[src/rtl/imem_loader_if.sv]
// ---------------------------------------------------------------------------
// imem_loader_if
//
// Purpose:
//   Bundles the two buses the instruction memory loader sits between:
//   the incoming program byte stream (valid/ready handshake) and the
//   outgoing instruction RAM write port.
//
// Signals:
//   Byte_In     [7:0]        stream data byte
//   Byte_Valid               Byte_In valid
//   Byte_Ready               loader can accept a byte this cycle
//   Mem_Addr    [ADDR_W-1:0] instruction RAM write address
//   Mem_Data    [DATA_W-1:0] instruction RAM write data
//   Mem_Wr                   instruction RAM write strobe
//
// Modports:
//   master - host side: drives the byte stream and observes the RAM port
//   slave  - loader side: consumes the byte stream and drives the RAM port
// ---------------------------------------------------------------------------
interface imem_loader_if #(
    parameter int ADDR_W = 7,
    parameter int DATA_W = 16
);

    logic [7:0]        Byte_In;
    logic              Byte_Valid;
    logic              Byte_Ready;
    logic [ADDR_W-1:0] Mem_Addr;
    logic [DATA_W-1:0] Mem_Data;
    logic              Mem_Wr;

    modport master (
        output Byte_In,
        output Byte_Valid,
        input  Byte_Ready,
        input  Mem_Addr,
        input  Mem_Data,
        input  Mem_Wr
    );

    modport slave (
        input  Byte_In,
        input  Byte_Valid,
        output Byte_Ready,
        output Mem_Addr,
        output Mem_Data,
        output Mem_Wr
    );

endinterface

[src/rtl/imem_loader.sv]
// ---------------------------------------------------------------------------
// imem_loader
//
// Purpose:
//   Writer-side counterpart to the instruction fetch path. Receives a
//   program image as a byte stream (header byte = word count N, then N
//   big-endian 16-bit words), writes the words sequentially into the
//   instruction RAM starting at address 0, and holds the CPU in reset
//   until a complete, valid image has been written.
//
// Ports:
//   Clk           system clock, rising edge
//   Rst           synchronous reset, active-low
//   Start         begin a load (pulse or level); ignored while Busy
//   bus           imem_loader_if.slave: byte stream in, RAM write port out
//   CPU_Rst       active-high reset to the CPU controller/PC
//   Busy          load in progress
//   Done          image loaded successfully
//   Err           load aborted
//   Words_Loaded  words written in the current/last load
//   OutState      current FSM state encoding, for debug
//
// Configuration:
//   IMEM_LOADER_CHECKSUM_EN - when defined, a trailing checksum byte (XOR
//   of all data bytes) is required after the last word; a mismatch ends
//   the load in ERR. When undefined the CHK state is never entered.
// ---------------------------------------------------------------------------
module imem_loader #(
    parameter int ADDR_W    = 7,
    parameter int DATA_W    = 16,
    parameter int MAX_WORDS = 128
) (
    input  logic               Clk,
    input  logic               Rst,
    input  logic               Start,
    imem_loader_if.slave       bus,
    output logic               CPU_Rst,
    output logic               Busy,
    output logic               Done,
    output logic               Err,
    output logic [7:0]         Words_Loaded,
    output logic [2:0]         OutState
);

    typedef enum logic [2:0] {
        IDLE  = 3'd0,
        HDR   = 3'd1,
        HI    = 3'd2,
        LO    = 3'd3,
        WRITE = 3'd4,
        DONE  = 3'd5,
        ERR   = 3'd6,
        CHK   = 3'd7
    } state_t;

    // Header values above this limit are rejected; 9 bits so that a
    // MAX_WORDS of 256 would still compare correctly against an 8-bit byte.
    localparam logic [8:0]        MAX_WORDS_LIM = 9'(MAX_WORDS);
    localparam logic [ADDR_W-1:0] ADDR_ONE      = ADDR_W'(1);

    state_t            state;
    state_t            next_state;

    logic              byte_ready;
    logic              mem_wr;
    logic [ADDR_W-1:0] mem_addr;
    logic [DATA_W-1:0] mem_data;
    logic [7:0]        word_count;
    logic [7:0]        words_loaded;

    logic              next_ready;
    logic              next_wr;
    logic              next_busy;
    logic              next_done;
    logic              next_err;
    logic              next_cpu_rst;

    logic              byte_accept;
    logic              hdr_zero;
    logic              hdr_too_big;
    logic              last_word;

`ifdef IMEM_LOADER_CHECKSUM_EN
    logic [7:0]        run_xor;
`endif

    assign byte_accept = bus.Byte_Valid && byte_ready;
    assign hdr_zero    = (bus.Byte_In == 8'd0);
    assign hdr_too_big = ({1'b0, bus.Byte_In} > MAX_WORDS_LIM);
    assign last_word   = ((words_loaded + 8'd1) == word_count);

    // Next-state logic. Every registered output is then decoded from the
    // next state, so outputs change on the same edge as OutState and
    // Byte_Ready never depends on Byte_Valid.
    always_comb begin
        next_state = state;

        case (state)
            IDLE: begin
                if (Start) begin
                    next_state = HDR;
                end
            end
            HDR: begin
                if (byte_accept) begin
                    if (hdr_zero) begin
`ifdef IMEM_LOADER_CHECKSUM_EN
                        next_state = CHK;
`else
                        next_state = DONE;
`endif
                    end else if (hdr_too_big) begin
                        next_state = ERR;
                    end else begin
                        next_state = HI;
                    end
                end
            end
            HI: begin
                if (byte_accept) begin
                    next_state = LO;
                end
            end
            LO: begin
                if (byte_accept) begin
                    next_state = WRITE;
                end
            end
            WRITE: begin
                if (last_word) begin
`ifdef IMEM_LOADER_CHECKSUM_EN
                    next_state = CHK;
`else
                    next_state = DONE;
`endif
                end else begin
                    next_state = HI;
                end
            end
            DONE, ERR: begin
                if (Start) begin
                    next_state = HDR;
                end
            end
`ifdef IMEM_LOADER_CHECKSUM_EN
            CHK: begin
                if (byte_accept) begin
                    next_state = (bus.Byte_In == run_xor) ? DONE : ERR;
                end
            end
`endif
            default: begin
                next_state = IDLE;
            end
        endcase

        next_ready   = (next_state == HDR) || (next_state == HI) ||
                       (next_state == LO)  || (next_state == CHK);
        next_wr      = (next_state == WRITE);
        next_busy    = (next_state == HDR) || (next_state == HI) ||
                       (next_state == LO)  || (next_state == WRITE) ||
                       (next_state == CHK);
        next_done    = (next_state == DONE);
        next_err     = (next_state == ERR);
        // The CPU only runs once a good image is in place.
        next_cpu_rst = (next_state != DONE);
    end

    // State and status register.
    always_ff @(posedge Clk) begin
        if (!Rst) begin
            state      <= IDLE;
            byte_ready <= 1'b0;
            mem_wr     <= 1'b0;
            Busy       <= 1'b0;
            Done       <= 1'b0;
            Err        <= 1'b0;
            CPU_Rst    <= 1'b1;
        end else begin
            state      <= next_state;
            byte_ready <= next_ready;
            mem_wr     <= next_wr;
            Busy       <= next_busy;
            Done       <= next_done;
            Err        <= next_err;
            CPU_Rst    <= next_cpu_rst;
        end
    end

    // Word assembly, address and count bookkeeping. Mem_Addr and Mem_Data
    // only move outside WRITE, so they are stable during the strobe. The
    // address wraps naturally at 2**ADDR_W, which only happens after the
    // last word of a full-size image.
    always_ff @(posedge Clk) begin
        if (!Rst) begin
            mem_addr     <= '0;
            mem_data     <= '0;
            word_count   <= '0;
            words_loaded <= '0;
        end else begin
            case (state)
                IDLE, DONE, ERR: begin
                    if (Start) begin
                        mem_addr     <= '0;
                        words_loaded <= '0;
                    end
                end
                HDR: begin
                    if (byte_accept) begin
                        word_count <= bus.Byte_In;
                    end
                end
                HI: begin
                    if (byte_accept) begin
                        mem_data[DATA_W-1:8] <= bus.Byte_In;
                    end
                end
                LO: begin
                    if (byte_accept) begin
                        mem_data[7:0] <= bus.Byte_In;
                    end
                end
                WRITE: begin
                    words_loaded <= words_loaded + 8'd1;
                    mem_addr     <= mem_addr + ADDR_ONE;
                end
                default: begin
                end
            endcase
        end
    end

`ifdef IMEM_LOADER_CHECKSUM_EN
    // Running XOR of data bytes only; the header is excluded and the
    // accumulator restarts whenever a new load begins.
    always_ff @(posedge Clk) begin
        if (!Rst) begin
            run_xor <= 8'd0;
        end else if ((state != HDR) && (next_state == HDR)) begin
            run_xor <= 8'd0;
        end else if (byte_accept && ((state == HI) || (state == LO))) begin
            run_xor <= run_xor ^ bus.Byte_In;
        end
    end
`endif

    assign bus.Byte_Ready = byte_ready;
    assign bus.Mem_Wr     = mem_wr;
    assign bus.Mem_Addr   = mem_addr;
    assign bus.Mem_Data   = mem_data;
    assign Words_Loaded   = words_loaded;
    assign OutState       = state;

endmodule

[src/flat_wrapper.sv]
// flat-port wrapper written by rule: the top's interface ports become plain ports
module imem_loader_flat 
#(
    parameter int ADDR_W    = 7,
    parameter int DATA_W    = 16,
    parameter int MAX_WORDS = 128
)
  (Clk, Rst, Start, CPU_Rst, Busy, Done, Err, Words_Loaded, OutState, bus_Byte_In, bus_Byte_Valid, bus_Byte_Ready, bus_Mem_Addr, bus_Mem_Data, bus_Mem_Wr);
  imem_loader_if #(.ADDR_W(ADDR_W), .DATA_W(DATA_W)) bus_i ();
  input  logic Clk;
  input  logic Rst;
  input  logic Start;
  output logic CPU_Rst;
  output logic Busy;
  output logic Done;
  output logic Err;
  output logic [7:0] Words_Loaded;
  output logic [2:0] OutState;
  input wire logic [$bits(bus_i.Byte_In)-1:0] bus_Byte_In;
  input wire logic [$bits(bus_i.Byte_Valid)-1:0] bus_Byte_Valid;
  output wire logic [$bits(bus_i.Byte_Ready)-1:0] bus_Byte_Ready;
  output wire logic [$bits(bus_i.Mem_Addr)-1:0] bus_Mem_Addr;
  output wire logic [$bits(bus_i.Mem_Data)-1:0] bus_Mem_Data;
  output wire logic [$bits(bus_i.Mem_Wr)-1:0] bus_Mem_Wr;
  assign bus_i.Byte_In = bus_Byte_In;
  assign bus_i.Byte_Valid = bus_Byte_Valid;
  assign bus_Byte_Ready = bus_i.Byte_Ready;
  assign bus_Mem_Addr = bus_i.Mem_Addr;
  assign bus_Mem_Data = bus_i.Mem_Data;
  assign bus_Mem_Wr = bus_i.Mem_Wr;
  imem_loader #(.ADDR_W(ADDR_W), .DATA_W(DATA_W), .MAX_WORDS(MAX_WORDS)) u_core (.Clk(Clk), .Rst(Rst), .Start(Start), .bus(bus_i), .CPU_Rst(CPU_Rst), .Busy(Busy), .Done(Done), .Err(Err), .Words_Loaded(Words_Loaded), .OutState(OutState));
endmodule
[config.mk]
export PLATFORM = ihp-sg13g2
export DESIGN_NAME = imem_loader_flat
export DESIGN_NICKNAME = d
export VERILOG_FILES = /design/src/rtl/imem_loader_if.sv /design/src/rtl/imem_loader.sv /design/src/flat_wrapper.sv
export SDC_FILE = /design/constraint.sdc
export NUM_CORES = 1
export LEC_CHECK = 0
export ABC_AREA = 1
export BUFFER_PORTS_ARGS = -buffer_cell sg13g2_buf_1
export CAP_MARGIN = 25
export CORE_UTILIZATION = 30
export DETAILED_ROUTE_END_ITERATION = 10
export PLACE_DENSITY = 0.49
export SLEW_MARGIN = 20
export SYNTH_ARGS = -nofsm -noshare
export SYNTH_HDL_FRONTEND = slang
export SYNTH_SLANG_ARGS = --single-unit
[constraint.sdc]
create_clock -name Clk -period 1.2 [get_ports Clk]
set_input_delay 0.36 -clock Clk [delete_from_list [all_inputs] [get_ports Clk]]
set_output_delay 0.36 -clock Clk [all_outputs]
set_load 0.1 [all_outputs]
[ihp-sg13g2_excerpts/config.mk]
# Excerpt of ihp-sg13g2/config.mk
# A value set with ?= is a default, which the design's own settings replace.
export DONT_USE_CELLS += \
sg13g2_lgcp_1 \
sg13g2_sighold \
sg13g2_slgcp_1 \
sg13g2_dfrbp_2
export CORE_MARGIN ?= 17.5
export PLACE_DENSITY ?= 0.65
export MIN_ROUTING_LAYER    ?= Metal2
export MAX_ROUTING_LAYER    ?= Metal5
[ihp-sg13g2_excerpts/tech.lef]
# Excerpt of ihp-sg13g2/lef/sg13g2_tech.lef
LAYER Metal2
  TYPE ROUTING ;
  DIRECTION VERTICAL ;
  PITCH 0.48 ;
  WIDTH 0.20 ;
END Metal2
LAYER Metal3
  TYPE ROUTING ;
  DIRECTION HORIZONTAL ;
  PITCH 0.42 ;
  WIDTH 0.20 ;
END Metal3
LAYER Metal4
  TYPE ROUTING ;
  DIRECTION VERTICAL ;
  PITCH 0.48 ;
  WIDTH 0.20 ;
END Metal4
LAYER Metal5
  TYPE ROUTING ;
  DIRECTION HORIZONTAL ;
  PITCH 0.42 ;
  WIDTH 0.20 ;
END Metal5
# Excerpt of ihp-sg13g2/lef/sg13g2_stdcell.lef
SITE CoreSite
  CLASS CORE ;
  SIZE 0.48 BY 3.78 ;
END CoreSite
[ihp-sg13g2_excerpts/setRC.tcl]
# Excerpt of ihp-sg13g2/setRC.tcl
# kohm/um and pF/um, for estimates until the routed wires are extracted.
set_layer_rc -layer Metal2 -resistance 2.53519E-03 -capacitance 1.69121E-04
set_layer_rc -layer Metal3 -resistance 1.54329E-03 -capacitance 1.82832E-04
set_layer_rc -layer Metal4 -resistance 6.31424E-04 -capacitance 1.66454E-04
set_layer_rc -layer Metal5 -resistance 6.84051E-04 -capacitance 8.57431E-05
set_wire_rc -signal -resistance 2.07259E-03 -capacitance 1.73072E-04
set_wire_rc -clock -resistance 2.48603E-03 -capacitance 1.44812E-04
[ihp-sg13g2_excerpts/cells.lib]
/* Parts of the Liberty data used for synthesis and timing (excerpt, values as in the source).
   Cells: for some kinds of gate, the type with the most instances after synthesis of the first run.
   Some cells of the worst setup path after synthesis of the first run are included. Delay tables
   are given for some arcs of that path. Everything else is left out. */
/* ihp-sg13g2/lib/sg13g2_stdcell_typ_1p20V_25C.lib */
library (sg13g2_stdcell_typ_1p20V_25C) {
  delay_model : table_lookup;
  capacitive_load_unit (1,pf);
  leakage_power_unit : "1pW";
  time_unit : "1ns";
  voltage_unit : "1V";
  input_threshold_pct_fall : 50;
  input_threshold_pct_rise : 50;
  nom_temperature : 25;
  nom_voltage : 1.2;
  output_threshold_pct_fall : 50;
  output_threshold_pct_rise : 50;
  slew_lower_threshold_pct_fall : 20;
  slew_lower_threshold_pct_rise : 20;
  slew_upper_threshold_pct_fall : 80;
  slew_upper_threshold_pct_rise : 80;
  operating_conditions (sg13g2_stdcell_typ_1p20V_25C) {
    process : 1;
    temperature : 25;
    voltage : 1.2;
  }
  lu_table_template (TIMING_DELAY_7x7ds1) {
    variable_1 : input_net_transition;
    variable_2 : total_output_net_capacitance;
  }
  cell (sg13g2_a21oi_1) {
    area : 9.072;
    cell_leakage_power : 114.477;
    pin (Y) {
      direction : "output";
      function : "!((A1*A2)+B1)";
    }
    pin (A1) {
      direction : "input";
      capacitance : 0.00301392;
    }
    pin (A2) {
      direction : "input";
      capacitance : 0.00304949;
    }
    pin (B1) {
      direction : "input";
      capacitance : 0.00287829;
    }
  }
  cell (sg13g2_dfrbpq_1) {
    area : 48.9888;
    cell_leakage_power : 510.516;
    pin (Q) {
      direction : "output";
      function : "IQ";
    }
    pin (CLK) {
      direction : "input";
      capacitance : 0.00276968;
    }
    pin (D) {
      direction : "input";
      capacitance : 0.00141962;
    }
    pin (RESET_B) {
      direction : "input";
      capacitance : 0.00508666;
    }
    ff (IQ,IQN) {
      clear : "RESET_B'";
      clocked_on : "CLK";
      next_state : "D";
    }
  }
  cell (sg13g2_inv_1) {
    area : 5.4432;
    cell_leakage_power : 63.0032;
    pin (Y) {
      direction : "output";
      function : "!(A)";
    }
    pin (A) {
      direction : "input";
      capacitance : 0.00286745;
    }
  }
  cell (sg13g2_nand2_1) {
    area : 7.2576;
    cell_leakage_power : 81.2456;
    pin (Y) {
      direction : "output";
      function : "!(A*B)";
      timing () {
        related_pin : "B";
        timing_sense : negative_unate;
        timing_type : combinational;
        cell_fall (TIMING_DELAY_7x7ds1) {
          index_1 ("0.0186, 0.0966, 0.174, 0.3294, 0.6408, 1.263, 2.5074");
          index_2 ("0.001, 0.0234, 0.039, 0.0648, 0.108, 0.18, 0.3");
          values ( \
            "0.0350609, 0.128175, 0.191859, 0.297118, 0.473446, 0.766725, 1.25585", \
            "0.0596944, 0.16506, 0.229528, 0.335047, 0.5114, 0.805367, 1.2942", \
            "0.0739712, 0.196359, 0.264002, 0.370969, 0.547623, 0.84148, 1.33094", \
            "0.0923331, 0.247586, 0.323694, 0.43819, 0.618674, 0.913244, 1.40263", \
            "0.116725, 0.327295, 0.421046, 0.55329, 0.750662, 1.05624, 1.54838", \
            "0.151386, 0.445147, 0.56843, 0.735453, 0.970356, 1.31214, 1.83084", \
            "0.202186, 0.606791, 0.781096, 1.00635, 1.30755, 1.72415, 2.31785" \
          );
        }
      }
    }
    pin (A) {
      direction : "input";
      capacitance : 0.00288593;
    }
    pin (B) {
      direction : "input";
      capacitance : 0.00297812;
    }
  }
  cell (sg13g2_nor2_2) {
    area : 10.8864;
    pin (Y) {
      direction : "output";
      function : "!(A+B)";
      timing () {
        related_pin : "B";
        timing_sense : negative_unate;
        timing_type : combinational;
        cell_rise (TIMING_DELAY_7x7ds1) {
          index_1 ("0.0186, 0.0966, 0.174, 0.3294, 0.6408, 1.263, 2.5074");
          index_2 ("0.001, 0.0234, 0.039, 0.0648, 0.108, 0.18, 0.3");
          values ( \
            "0.0310609, 0.0993172, 0.144975, 0.219761, 0.344584, 0.552478, 0.899323", \
            "0.0515849, 0.133242, 0.179925, 0.255235, 0.380412, 0.588677, 0.935714", \
            "0.062146, 0.161613, 0.212425, 0.289809, 0.415365, 0.623506, 0.970105", \
            "0.0767924, 0.204997, 0.266687, 0.354271, 0.486423, 0.696637, 1.04305", \
            "0.0960221, 0.26652, 0.346924, 0.456857, 0.612191, 0.839146, 1.19266", \
            "0.121341, 0.34647, 0.454533, 0.599503, 0.797765, 1.07213, 1.46405", \
            "0.153764, 0.45101, 0.594452, 0.790402, 1.05603, 1.41106, 1.90204" \
          );
        }
      }
    }
    pin (A) {
      direction : "input";
      capacitance : 0.00580332;
    }
    pin (B) {
      direction : "input";
      capacitance : 0.00560432;
    }
  }
}
Use of the excerpt's cells after synthesis of the first run:

Instances and area
* dfrbpq_1: count 48, area 2351.5 um^2
* inv_1: count 48, area 261.3 um^2
* nand2_1: count 43, area 312.1 um^2
* a21oi_1: count 35, area 317.5 um^2
* nor2_2: count 3, area 32.7 um^2
* other types (20): count 111, area 1035.9 um^2
* all cells: count 288, area 4310.9 um^2

Cell delays on the worst setup path before layout of the first run:

No wires, ideal clock.

* kind: register to register
* launch clock arrival: 0.0000 ns

Arc by arc
* dfrbpq_1: arc CLK -> Q, edges rise -> rise, slew at the input 0.0000 ns, load 0.1087 pF, cell delay 0.4492 ns
* buf_8: arc A -> X, edges rise -> rise, slew at the input 0.4451 ns, load 0.0291 pF, cell delay 0.1847 ns
* nand3_1: arc A -> Y, edges rise -> fall, slew at the input 0.0462 ns, load 0.0141 pF, cell delay 0.1348 ns
* nor2_2: arc B -> Y, edges fall -> rise, slew at the input 0.1972 ns, load 0.0088 pF, cell delay 0.1002 ns
* nand4_1: arc A -> Y, edges rise -> fall, slew at the input 0.0833 ns, load 0.0134 pF, cell delay 0.1816 ns
* xnor2_1: arc B -> Y, edges fall -> rise, slew at the input 0.2317 ns, load 0.0080 pF, cell delay 0.1557 ns
* xnor2_1: arc B -> Y, edges rise -> rise, slew at the input 0.1440 ns, load 0.0062 pF, cell delay 0.1294 ns
* nand2_1: arc B -> Y, edges rise -> fall, slew at the input 0.0998 ns, load 0.0087 pF, cell delay 0.0968 ns
* nand2_1: arc A -> Y, edges fall -> rise, slew at the input 0.0683 ns, load 0.0031 pF, cell delay 0.0436 ns
* nand2b_1: arc B -> Y, edges rise -> fall, slew at the input 0.0363 ns, load 0.0028 pF, cell delay 0.0512 ns
* nand2_1: arc A -> Y, edges fall -> rise, slew at the input 0.0343 ns, load 0.0029 pF, cell delay 0.0328 ns
* nand2_1: arc A -> Y, edges rise -> fall, slew at the input 0.0300 ns, load 0.0029 pF, cell delay 0.0415 ns
* nand2_1: arc B -> Y, edges fall -> rise, slew at the input 0.0328 ns, load 0.0058 pF, cell delay 0.0457 ns
* nand2_1: arc A -> Y, edges rise -> fall, slew at the input 0.0396 ns, load 0.0014 pF, cell delay 0.0382 ns

* data arrival time: 1.6855 ns
* required time: 1.0803 ns
* slack: -0.6051 ns

==> flow_metrics.tcl, run 1 <==
set metrics [dict create \
    antennaDiodeCount 0 \
    max_freq_mhz 680 \
    yosysSeqAreaShare 0.545 \
    antenna_found_initial 0 \
    startpoint "u_core.Words_Loaded[0]" \
    die_y_um 155 \
    n_tap_cell 0 \
    grt_first_pass_wirelength_mm 13.9 \
    ys.warnings.count 1 \
    rows 31 \
    worstSkewPairLatency_ns 0.24 \
    leakagePower_uw 0.521 \
    synth_mux_area_frac 0 \
    drv_fanout 0 \
    start_util 0.308 \
    routedWlPerCell_um 18.5 \
    first_global_vias 2368 \
    post-route-min-period_ns 1.47 \
    status "finished with violations" \
    dp_hpwl_mm 6.93 \
    area_delta_synth_final_pct 38.4 \
    clock_path_buffers 2 \
    finalCritPeriodShare 1.23 \
    drv_cap 0 \
    grt_usage 0.0512 \
    yosysTopAreaCell "dfrbpq_1" \
    num_vias 2261 \
    ir_worst_vdd_v 0.00881 \
    hold_path_class "flip-flop to flip-flop" \
    grt_max_degree 9 \
    cp.required_ns 1.32 \
    drcViolationCount 0 \
    timing.hold.ws_ns 0.288 \
    synth-seq-cells 48 \
    finish.utilization 0.426 \
    hold_violations 0 \
    netlist_top_cells_area "dfrbpq_1 55%, a21oi_1 7.4%, nand2_1 7.2%, o21ai_1 6.5%, inv_1 6.1%" \
    synthTopCellsByCount "48 x dfrbpq_1, 48 x inv_1, 43 x nand2_1" \
    drive_gt1_frac 0.217 \
    clkSlewWorstSetupHoldPaths_ns 0.05 \
    dieArea_um2 24000 \
    worst_slew_pin_slew_ns 0.223 \
    clock-sinks 48 \
    io_pins 52 \
    synth_comb_area_leader "simple AND/OR/NAND/NOR gates" \
    overflow 0 \
    cts_tree "built" \
    drt_wl_total_mm 8.80 \
    arrival_ns 1.59 \
    cts_root_buffer "buf_4" \
    synth-compound-area-share 0.156 \
    numCtsBuffers 9 \
    yosys.area.top_type_share 0.545 \
    avgSynthCellArea_um2 15.0 \
    htreeDepth 3 \
    setup_ws_ns -0.270 \
    synthSimpleGateAreaFrac 0.199 \
    ys_types 25 \
    setup_viol 10 \
    synthFlopType "dfrbpq_1" \
    critPathCaptureType "flip-flop" \
    synth_area_um2 4310 \
    syn_inst 288 \
    start_kind "flip-flop" \
    finalClockSkew_ns 0.00798 \
    relSlewSlack 0.911 \
    antenna_left 0 \
    fill_cells 926 \
    slew_viol_final 0 \
    power.density_nw_per_um2 579 \
    drt_iter0_markers 91 \
    vias_per_cell 4.76 \
    min-delay-start "u_core.bus.Mem_Data[10]" \
    die_w_um 155 \
    synth_xor_area_frac 0.0168 \
    gp_congestion 0.485 \
    rr_startpoint "u_core.Words_Loaded[0]" \
    nets 482 \
    crit_fanout 4 \
    port_buffers 51 \
    rsz0062_at_grt "yes" \
    fp.coreArea_um2 14000 \
    crit_type "flip-flop to flip-flop" \
    drt_pass1_iterations 4 \
    failed_checks "negative setup slack" \
]
## placed cells by master (no fill, tap or decap), drive strengths merged
| cell type | netlist | routed |
|---|---|---|
| buf | 10 | 150 |
| tiehi | 1 | 48 |
| inv | 48 | 48 |
| dfrbpq | 48 | 48 |
| nand2 | 44 | 44 |
| a21oi | 37 | 37 |
| o21ai | 31 | 31 |
| nor2 | 21 | 21 |
| nand3 | 15 | 15 |
| nor3 | 9 | 9 |
| nand2b | 6 | 6 |
| xnor2 | 4 | 4 |
| a22oi | 4 | 4 |
| nor2b | 4 | 4 |
| nand4 | 2 | 2 |
| xor2 | 1 | 1 |
| nor4 | 1 | 1 |
| and2 | 1 | 1 |
| nand3b | 1 | 1 |
## path summary, 6_finish.rpt
kind	slack, ns	to	depth (start not counted)
worst max-delay path	-0.27	u_core.Busy	18
worst min-delay path	0.29	u_core.bus.Mem_Data[10]	2
worst max register to register	-0.27	u_core.Busy	18
worst min register to register	0.29	u_core.bus.Mem_Data[10]	2
## report_power, final
| group | switching (uW) | internal (uW) |
|---|---|---|
| Combinational | 331 | 144 |
| Sequential | 22.5 | 2230 |
| Clock | 380 | 342 |
## per-stage QoR
stage                     setup WS [ns]  cells  total power, uW  TNS, ns  area [um2]
after floorplan                  -0.418    335             2590    -3.66        4700
after CTS                        -0.253    477             3460    -1.53        5940
after global placement           -0.226    449             2740    -1.88        5650
final                            -0.270    475             3450    -1.61        5970
after global routing             -0.401    475             3590    -2.90        5970
after detailed placement         -0.283    449             2740    -2.34        5650
## per-layer routing
layer / wire (um) / part of all wire / GRT usage
Metal4: 65 / 0.0074 / 0
Metal3: 3840 / 0.44 / 0.0841
Metal2: 4890 / 0.56 / 0.125
Metal5: 0 / 0 / 0
## kinds of logic (layout without fill, tap and decap cells)
logic type,after synthesis,in the layout
AOI/OAI and AO/OA,72,72
xor gates and xnor gates,5,5
DFF,48,48
and+or+nand+nor,104,104
buffers and inverters,58,198
other,1,48
## worst max-delay path: stages, from the launching register on
cell      delay, ns
dfrbpq_2       0.20
buf_1          0.08
nand4_1        0.05
buf_2          0.09
nand2b_1       0.09
buf_1          0.08
buf_1          0.06
nand3_1        0.03
nand2_1        0.07
nor2_2         0.07
nand2_2        0.05
nor2_2         0.06
nand2_1        0.09
nand2_1        0.05
nand2b_1       0.06
nand2_1        0.05
nand2_1        0.07
nand2_1        0.07
nand2_1        0.05
## repair_timing
action | CTS | global route
setup buffers | 13 | 5
hold buffers | 0 | 0
pin swaps | 5 | 4
endpoints found under the hold margin | 0 | 0
endpoints found under the setup margin | 10 | 28
resized for setup | 4 | 11
## area by class of cell
class	count	area, um2	area share
Clock buffer	16	181	0.0304
Inverter	48	270	0.0453
Multi-Input combinational cell	181	1660	0.279
Sequential cell	48	2360	0.396
Tie cell	48	348	0.0584
Timing Repair Buffer	134	1140	0.191
## registers in the layout, indices dropped and copies added (netlist names)
signal / count
u_core.Done: 1
u_core.Busy: 1
u_core.CPU_Rst: 1
u_core.bus.Mem_Wr: 1
u_core.Err: 1
u_core.bus.Mem_Addr: 7
u_core.bus.Byte_Ready: 1
u_core.word_count: 8
u_core.bus.Mem_Data: 16
u_core.Words_Loaded: 8
u_core.OutState: 3
No activity file was read; power rests on OpenSTA's default activity.
==> inputs of run 2 (changes only) <==
--- a/config.mk
+++ b/config.mk
@@ -8,9 +8,9 @@
 export ABC_AREA = 1
 export BUFFER_PORTS_ARGS = -buffer_cell sg13g2_buf_1
 export CAP_MARGIN = 25
-export CORE_UTILIZATION = 30
+export CORE_UTILIZATION = 50
 export DETAILED_ROUTE_END_ITERATION = 10
-export PLACE_DENSITY = 0.49
+export PLACE_DENSITY = 0.76
 export SLEW_MARGIN = 20
 export SYNTH_ARGS = -nofsm -noshare
 export SYNTH_HDL_FRONTEND = slang
==> flow_metrics.tcl, run 2 (same netlist as run 1, synthesis figures left out) <==
set metrics [dict create \
    relSlewSlack 0.912 \
    finalCritPeriodShare 1.27 \
    worst_slew_pin_slew_ns 0.221 \
    clkSlewWorstSetupHoldPaths_ns 0.05 \
    tns_ns -2.68 \
    worstHoldEndpoint "u_core.bus.Mem_Data[1]" \
    seqPwrFrac 0.660 \
    crit_fanout 5 \
    arrival_ns 1.64 \
    die_y_um 128 \
    largest_reg_flops 16 \
    start_kind "flip-flop" \
    dieArea_um2 16300 \
    wl_metal4_um 230 \
    final_common_cell "buf_1" \
    p_comb_frac 0.139 \
    cts_root_buffer "buf_4" \
    antennaDiodeCount 0 \
    grt_max_degree 9 \
    route.metal3.wl_mm 3.28 \
    r2r-end "u_core.Done" \
    clock-sinks 48 \
    failed_checks "negative setup slack" \
    p_int_uw 2710 \
    hold_path_class "flip-flop to flip-flop" \
    place_area_um2 5570 \
    die_w_um 128 \
    n_tap_cell 0 \
    num_vias 2315 \
    io_pins 52 \
    clock_path_buffers 2 \
    post-route-min-period_ns 1.53 \
    rr_startpoint "u_core.Words_Loaded[0]" \
    hold_depth 2 \
    power.density_nw_per_um2 569 \
    critPathCaptureType "flip-flop" \
    routedWlPerCell_um 18.4 \
    grt_usage 0.0770 \
    drive_gt1_frac 0.233 \
    slew_viol_final 0 \
    leakagePower_uw 0.179 \
    finalPower_uw 3420 \
    port_buffers 51 \
    first_global_vias 2321 \
    setup_viol 11 \
    max_freq_mhz 654 \
    place_ws_ns -0.232 \
    drv_cap 0 \
    cts_tree "built" \
    status "finished with violations" \
    start_util 0.516 \
    min-delay-start "u_core.bus.Mem_Data[1]" \
    rsz0062_at_grt "yes" \
    final_cell_mix "88 x buf_1, 49 x buf_2, 48 x tiehi" \
    drt_wl_total_mm 8.77 \
    crit_type "flip-flop to flip-flop" \
    hold_violations 0 \
    dp_cells 441 \
    cp.required_ns 1.31 \
    r2r_slack_ns -0.33 \
    numCtsBuffers 9 \
    gp_congestion 0.477 \
    vias_per_cell 4.85 \
    rr_worst_depth 13 \
    setup_ws_ns -0.330 \
    dp_hpwl_mm 6.73 \
    drt_iter0_markers 159 \
    final_cell_area_um2 6010 \
    htreeDepth 3 \
    swShare 0.209 \
    antenna_left 0 \
    fp.coreArea_um2 8360 \
    worstSkewPairLatency_ns 0.23 \
    clock_power_share 0.202 \
    drt_pass1_iterations 4 \
    antenna_found_initial 0 \
    ir_worst_vdd_v 0.00600 \
    highest_layer "Metal4" \
    wl_metal2_mm 5.26 \
    drcViolationCount 0 \
    nets 485 \
    grt_first_pass_wirelength_mm 13.9 \
    area_delta_synth_final_pct 39.5 \
    rows 24 \
    overflow 0 \
    fin_cells 477 \
    p_switching_uw 716 \
    finalClockSkew_ns 0.00875 \
    drv_fanout 0 \
]
## run 2: cell count changes in the layout (fill, tap and decap cells not counted), sizes merged
cell / delta
buf: +2
## run 2: through the flow
| stage | utilization | hold slack, ns |
|---|---|---|
| after global placement | 0.666 | 0.275 |
| after CTS | 0.709 | 0.293 |
| after detailed placement | 0.666 | 0.279 |
| after floorplan | - | 0.275 |
| after global routing | 0.719 | 0.309 |
| final | 0.719 | 0.291 |
## run 2: power groups by stage
| stage | Combinational (uW) | Sequential, uW | Clock (uW) |
|---|---|---|---|
| after global routing | 516 | 2260 | 771 |
| after detailed placement | 428 | 2290 | 0 |
| after CTS | 447 | 2260 | 709 |
| after floorplan | 173 | 2420 | 0 |
| final | 475 | 2260 | 690 |
| after global placement | 421 | 2290 | 0 |
## run 2: repair_timing
item | in CTS | in global routing
setup buffers | 19 | 5
hold buffers | 0 | 0
pin swaps | 11 | 11
resized for setup | 13 | 17
setup endpoints to repair | 10 | 26
cloned | 0 | 0
## run 2: how the worst max path moves through the flow
stage,startpoint,endpoint,slack (ns)
detailed placement,u_core.Words_Loaded[1],u_core.Done,-0.23
floorplan,u_core.Words_Loaded[0],u_core.Busy,-0.42
global placement,u_core.Words_Loaded[0],u_core.Busy,-0.19
global route,u_core.Words_Loaded[0],u_core.Done,-0.45
CTS,u_core.Words_Loaded[1],u_core.Done,-0.23
finish,u_core.Words_Loaded[0],u_core.Done,-0.33
## run 2: critical path, cell delays in order, from the launching register on
cell	delay, ns
dfrbpq_2	0.21
nand3_1	0.11
nor2_2	0.12
nand4_1	0.21
buf_2	0.14
nand2_2	0.04
xnor2_1	0.07
nor2_2	0.06
nand3_1	0.12
inv_1	0.07
nor2b_2	0.04
nor2_2	0.07
nand3_1	0.11
inv_1	0.04
## run 2: cell type report
| type | instances | area [um2] |
|---|---|---|
| Multi-Input combinational cell | 181 | 1720 |
| Clock buffer | 15 | 174 |
| Fill cell | 394 | 2350 |
| Timing Repair Buffer | 137 | 1140 |
| Tie cell | 48 | 348 |
| Inverter | 48 | 272 |
| Sequential cell | 48 | 2360 |
## run 2: per-layer routing
metal,track usage,up-vias
Metal5,0,-
Metal4,0.00176,0
Metal3,0.106,53
Metal2,0.215,965
Metal1,-,1297
==> inputs of run 3 (changes only) <==
--- a/config.mk
+++ b/config.mk
@@ -10,7 +10,7 @@
 export CAP_MARGIN = 25
 export CORE_UTILIZATION = 50
 export DETAILED_ROUTE_END_ITERATION = 10
-export PLACE_DENSITY = 0.76
+export PLACE_DENSITY = 0.88
 export SLEW_MARGIN = 20
 export SYNTH_ARGS = -nofsm -noshare
 export SYNTH_HDL_FRONTEND = slang
==> flow_metrics.tcl, run 3 (same netlist as run 1, synthesis figures left out) <==
set metrics [dict create \
    clkSlewWorstSetupHoldPaths_ns 0.05 \
    crit_type "flip-flop to flip-flop" \
    p_int_uw 2720 \
    fp.coreArea_um2 8360 \
    dieArea_um2 16300 \
    r2r_slack_ns -0.36 \
    timing.hold.ws_ns 0.292 \
    grt_max_degree 9 \
    final_cell_mix "84 x buf_1, 48 x tiehi, 46 x buf_2" \
    clock_power_share 0.204 \
    slew_viol_final 0 \
    seqCellArea_um2 2360 \
    finish.utilization 0.714 \
    leakagePower_uw 0.185 \
    gp_congestion 0.477 \
    drt_wl_total_mm 9.80 \
    fin_cells 470 \
    finalPower_uw 3470 \
    numCtsBuffers 9 \
    antenna_left 0 \
    cts_root_buffer "buf_4" \
    failed_checks "negative setup slack" \
    arrival_ns 1.68 \
    post-route-min-period_ns 1.56 \
    htreeDepth 3 \
    port_buffers 51 \
    cts_tree "built" \
    dp_hpwl_mm 7.09 \
    routedWlPerCell_um 20.9 \
    p_comb_frac 0.145 \
    num_vias 2487 \
    cts-hold-fix-buffers 0 \
    status "finished with violations" \
    nets 477 \
    ir_worst_vdd_v 0.00499 \
    area_delta_synth_final_pct 38.4 \
    setup_ws_ns -0.356 \
    hold_violations 0 \
    largest_reg_flops 16 \
    drv_fanout 0 \
    critPathCaptureType "flip-flop" \
    antenna_found_initial 0 \
    cp.required_ns 1.32 \
    die_y_um 128 \
    drcViolationCount 0 \
    clock-sinks 48 \
    antennaDiodeCount 0 \
    drt_iter0_markers 201 \
    finalClockSkew_ns 0.00617 \
    finalCritPeriodShare 1.30 \
    overflow 0 \
    drv_cap 0 \
    final_cell_area_um2 5970 \
    p_switching_uw 755 \
    place_area_um2 5560 \
    n_tap_cell 0 \
    max_freq_mhz 643 \
    vias_per_cell 5.29 \
    drive_gt1_frac 0.230 \
    rows 24 \
    first_global_vias 2491 \
    rsz0062_at_grt "yes" \
    start_util 0.516 \
    hold_path_class "flip-flop to flip-flop" \
    relSlewSlack 0.911 \
    worstSkewPairLatency_ns 0.24 \
    seqPwrFrac 0.651 \
    fill_cells 392 \
    grt_first_pass_wirelength_mm 15.2 \
    swShare 0.217 \
    setup_viol 11 \
    dp_cells 440 \
    worst_slew_pin_slew_ns 0.223 \
    start_kind "flip-flop" \
    crit_fanout 5 \
    clock_path_buffers 2 \
    final_common_cell "buf_1" \
    multi_input_area_um2 1710 \
    die_w_um 128 \
    grt_usage 0.0841 \
    drt_pass1_iterations 4 \
    io_pins 52 \
    power.density_nw_per_um2 582 \
]
[run 3: what timing repair did]
action                                  CTS  global route
setup buffers                            22             6
resized for setup                         6            22
endpoints found under the setup margin   11            24
pin swaps                                 6             7
gates cloned                              0             0
[run 3: final cells by class]
type	instances	share of cell area
tie	48	0.0584
inverter	48	0.0459
sequential	48	0.396
timing repair buffer	129	0.183
multi-input combinational	181	0.286
clock buffer	16	0.0304
[run 3: routing by layer]
layer / vias up / GRT usage / routed length (um)
Metal4: 0 / 0.00674 / 733
Metal1: 1278 / - / -
Metal5: - / 0 / 0
Metal2: 1094 / 0.236 / 5560
Metal3: 115 / 0.110 / 3510
[run 3: worst max-delay path, stage by stage (launching register included)]
cell,delay [ns]
dfrbpq_2,0.21
buf_8,0.08
nand4_1,0.19
nand2b_1,0.13
buf_1,0.10
nand3_1,0.10
nand2_2,0.06
nor2_2,0.03
nand2_2,0.04
nor2_2,0.04
nand3_1,0.05
inv_1,0.06
nor2b_2,0.09
buf_1,0.11
nand2_2,0.07
nand2_2,0.05
nand2_1,0.04
[run 3: worst paths after layout]
path | from | to | cells past startpoint
worst max-delay path | u_core.Words_Loaded[0] | u_core.Busy | 16
worst min-delay path | u_core.bus.Mem_Data[9] | u_core.bus.Mem_Data[9] | 2
worst max register to register | u_core.Words_Loaded[0] | u_core.Busy | 16
worst min register to register | u_core.bus.Mem_Data[9] | u_core.bus.Mem_Data[9] | 2
[run 3: metrics by stage]
| step | setup TNS (ns) | worst slack, ns |
|---|---|---|
| finish | -2.53 | -0.356 |
| global route | -4.02 | -0.518 |
| CTS | -2.34 | -0.294 |
| floorplan | -3.66 | -0.418 |
| detailed placement | -2.01 | -0.278 |
| global placement | -1.15 | -0.181 |
[run 3: power groups by stage]
stage	Sequential, uW	Combinational [uW]	Clock (uW)
3_5_place_dp	2290	429	0
5_1_grt	2260	542	793
6_report	2260	504	709
4_1_cts	2260	458	722
3_3_place_gp	2290	417	0
2_1_floorplan	2420	173	0
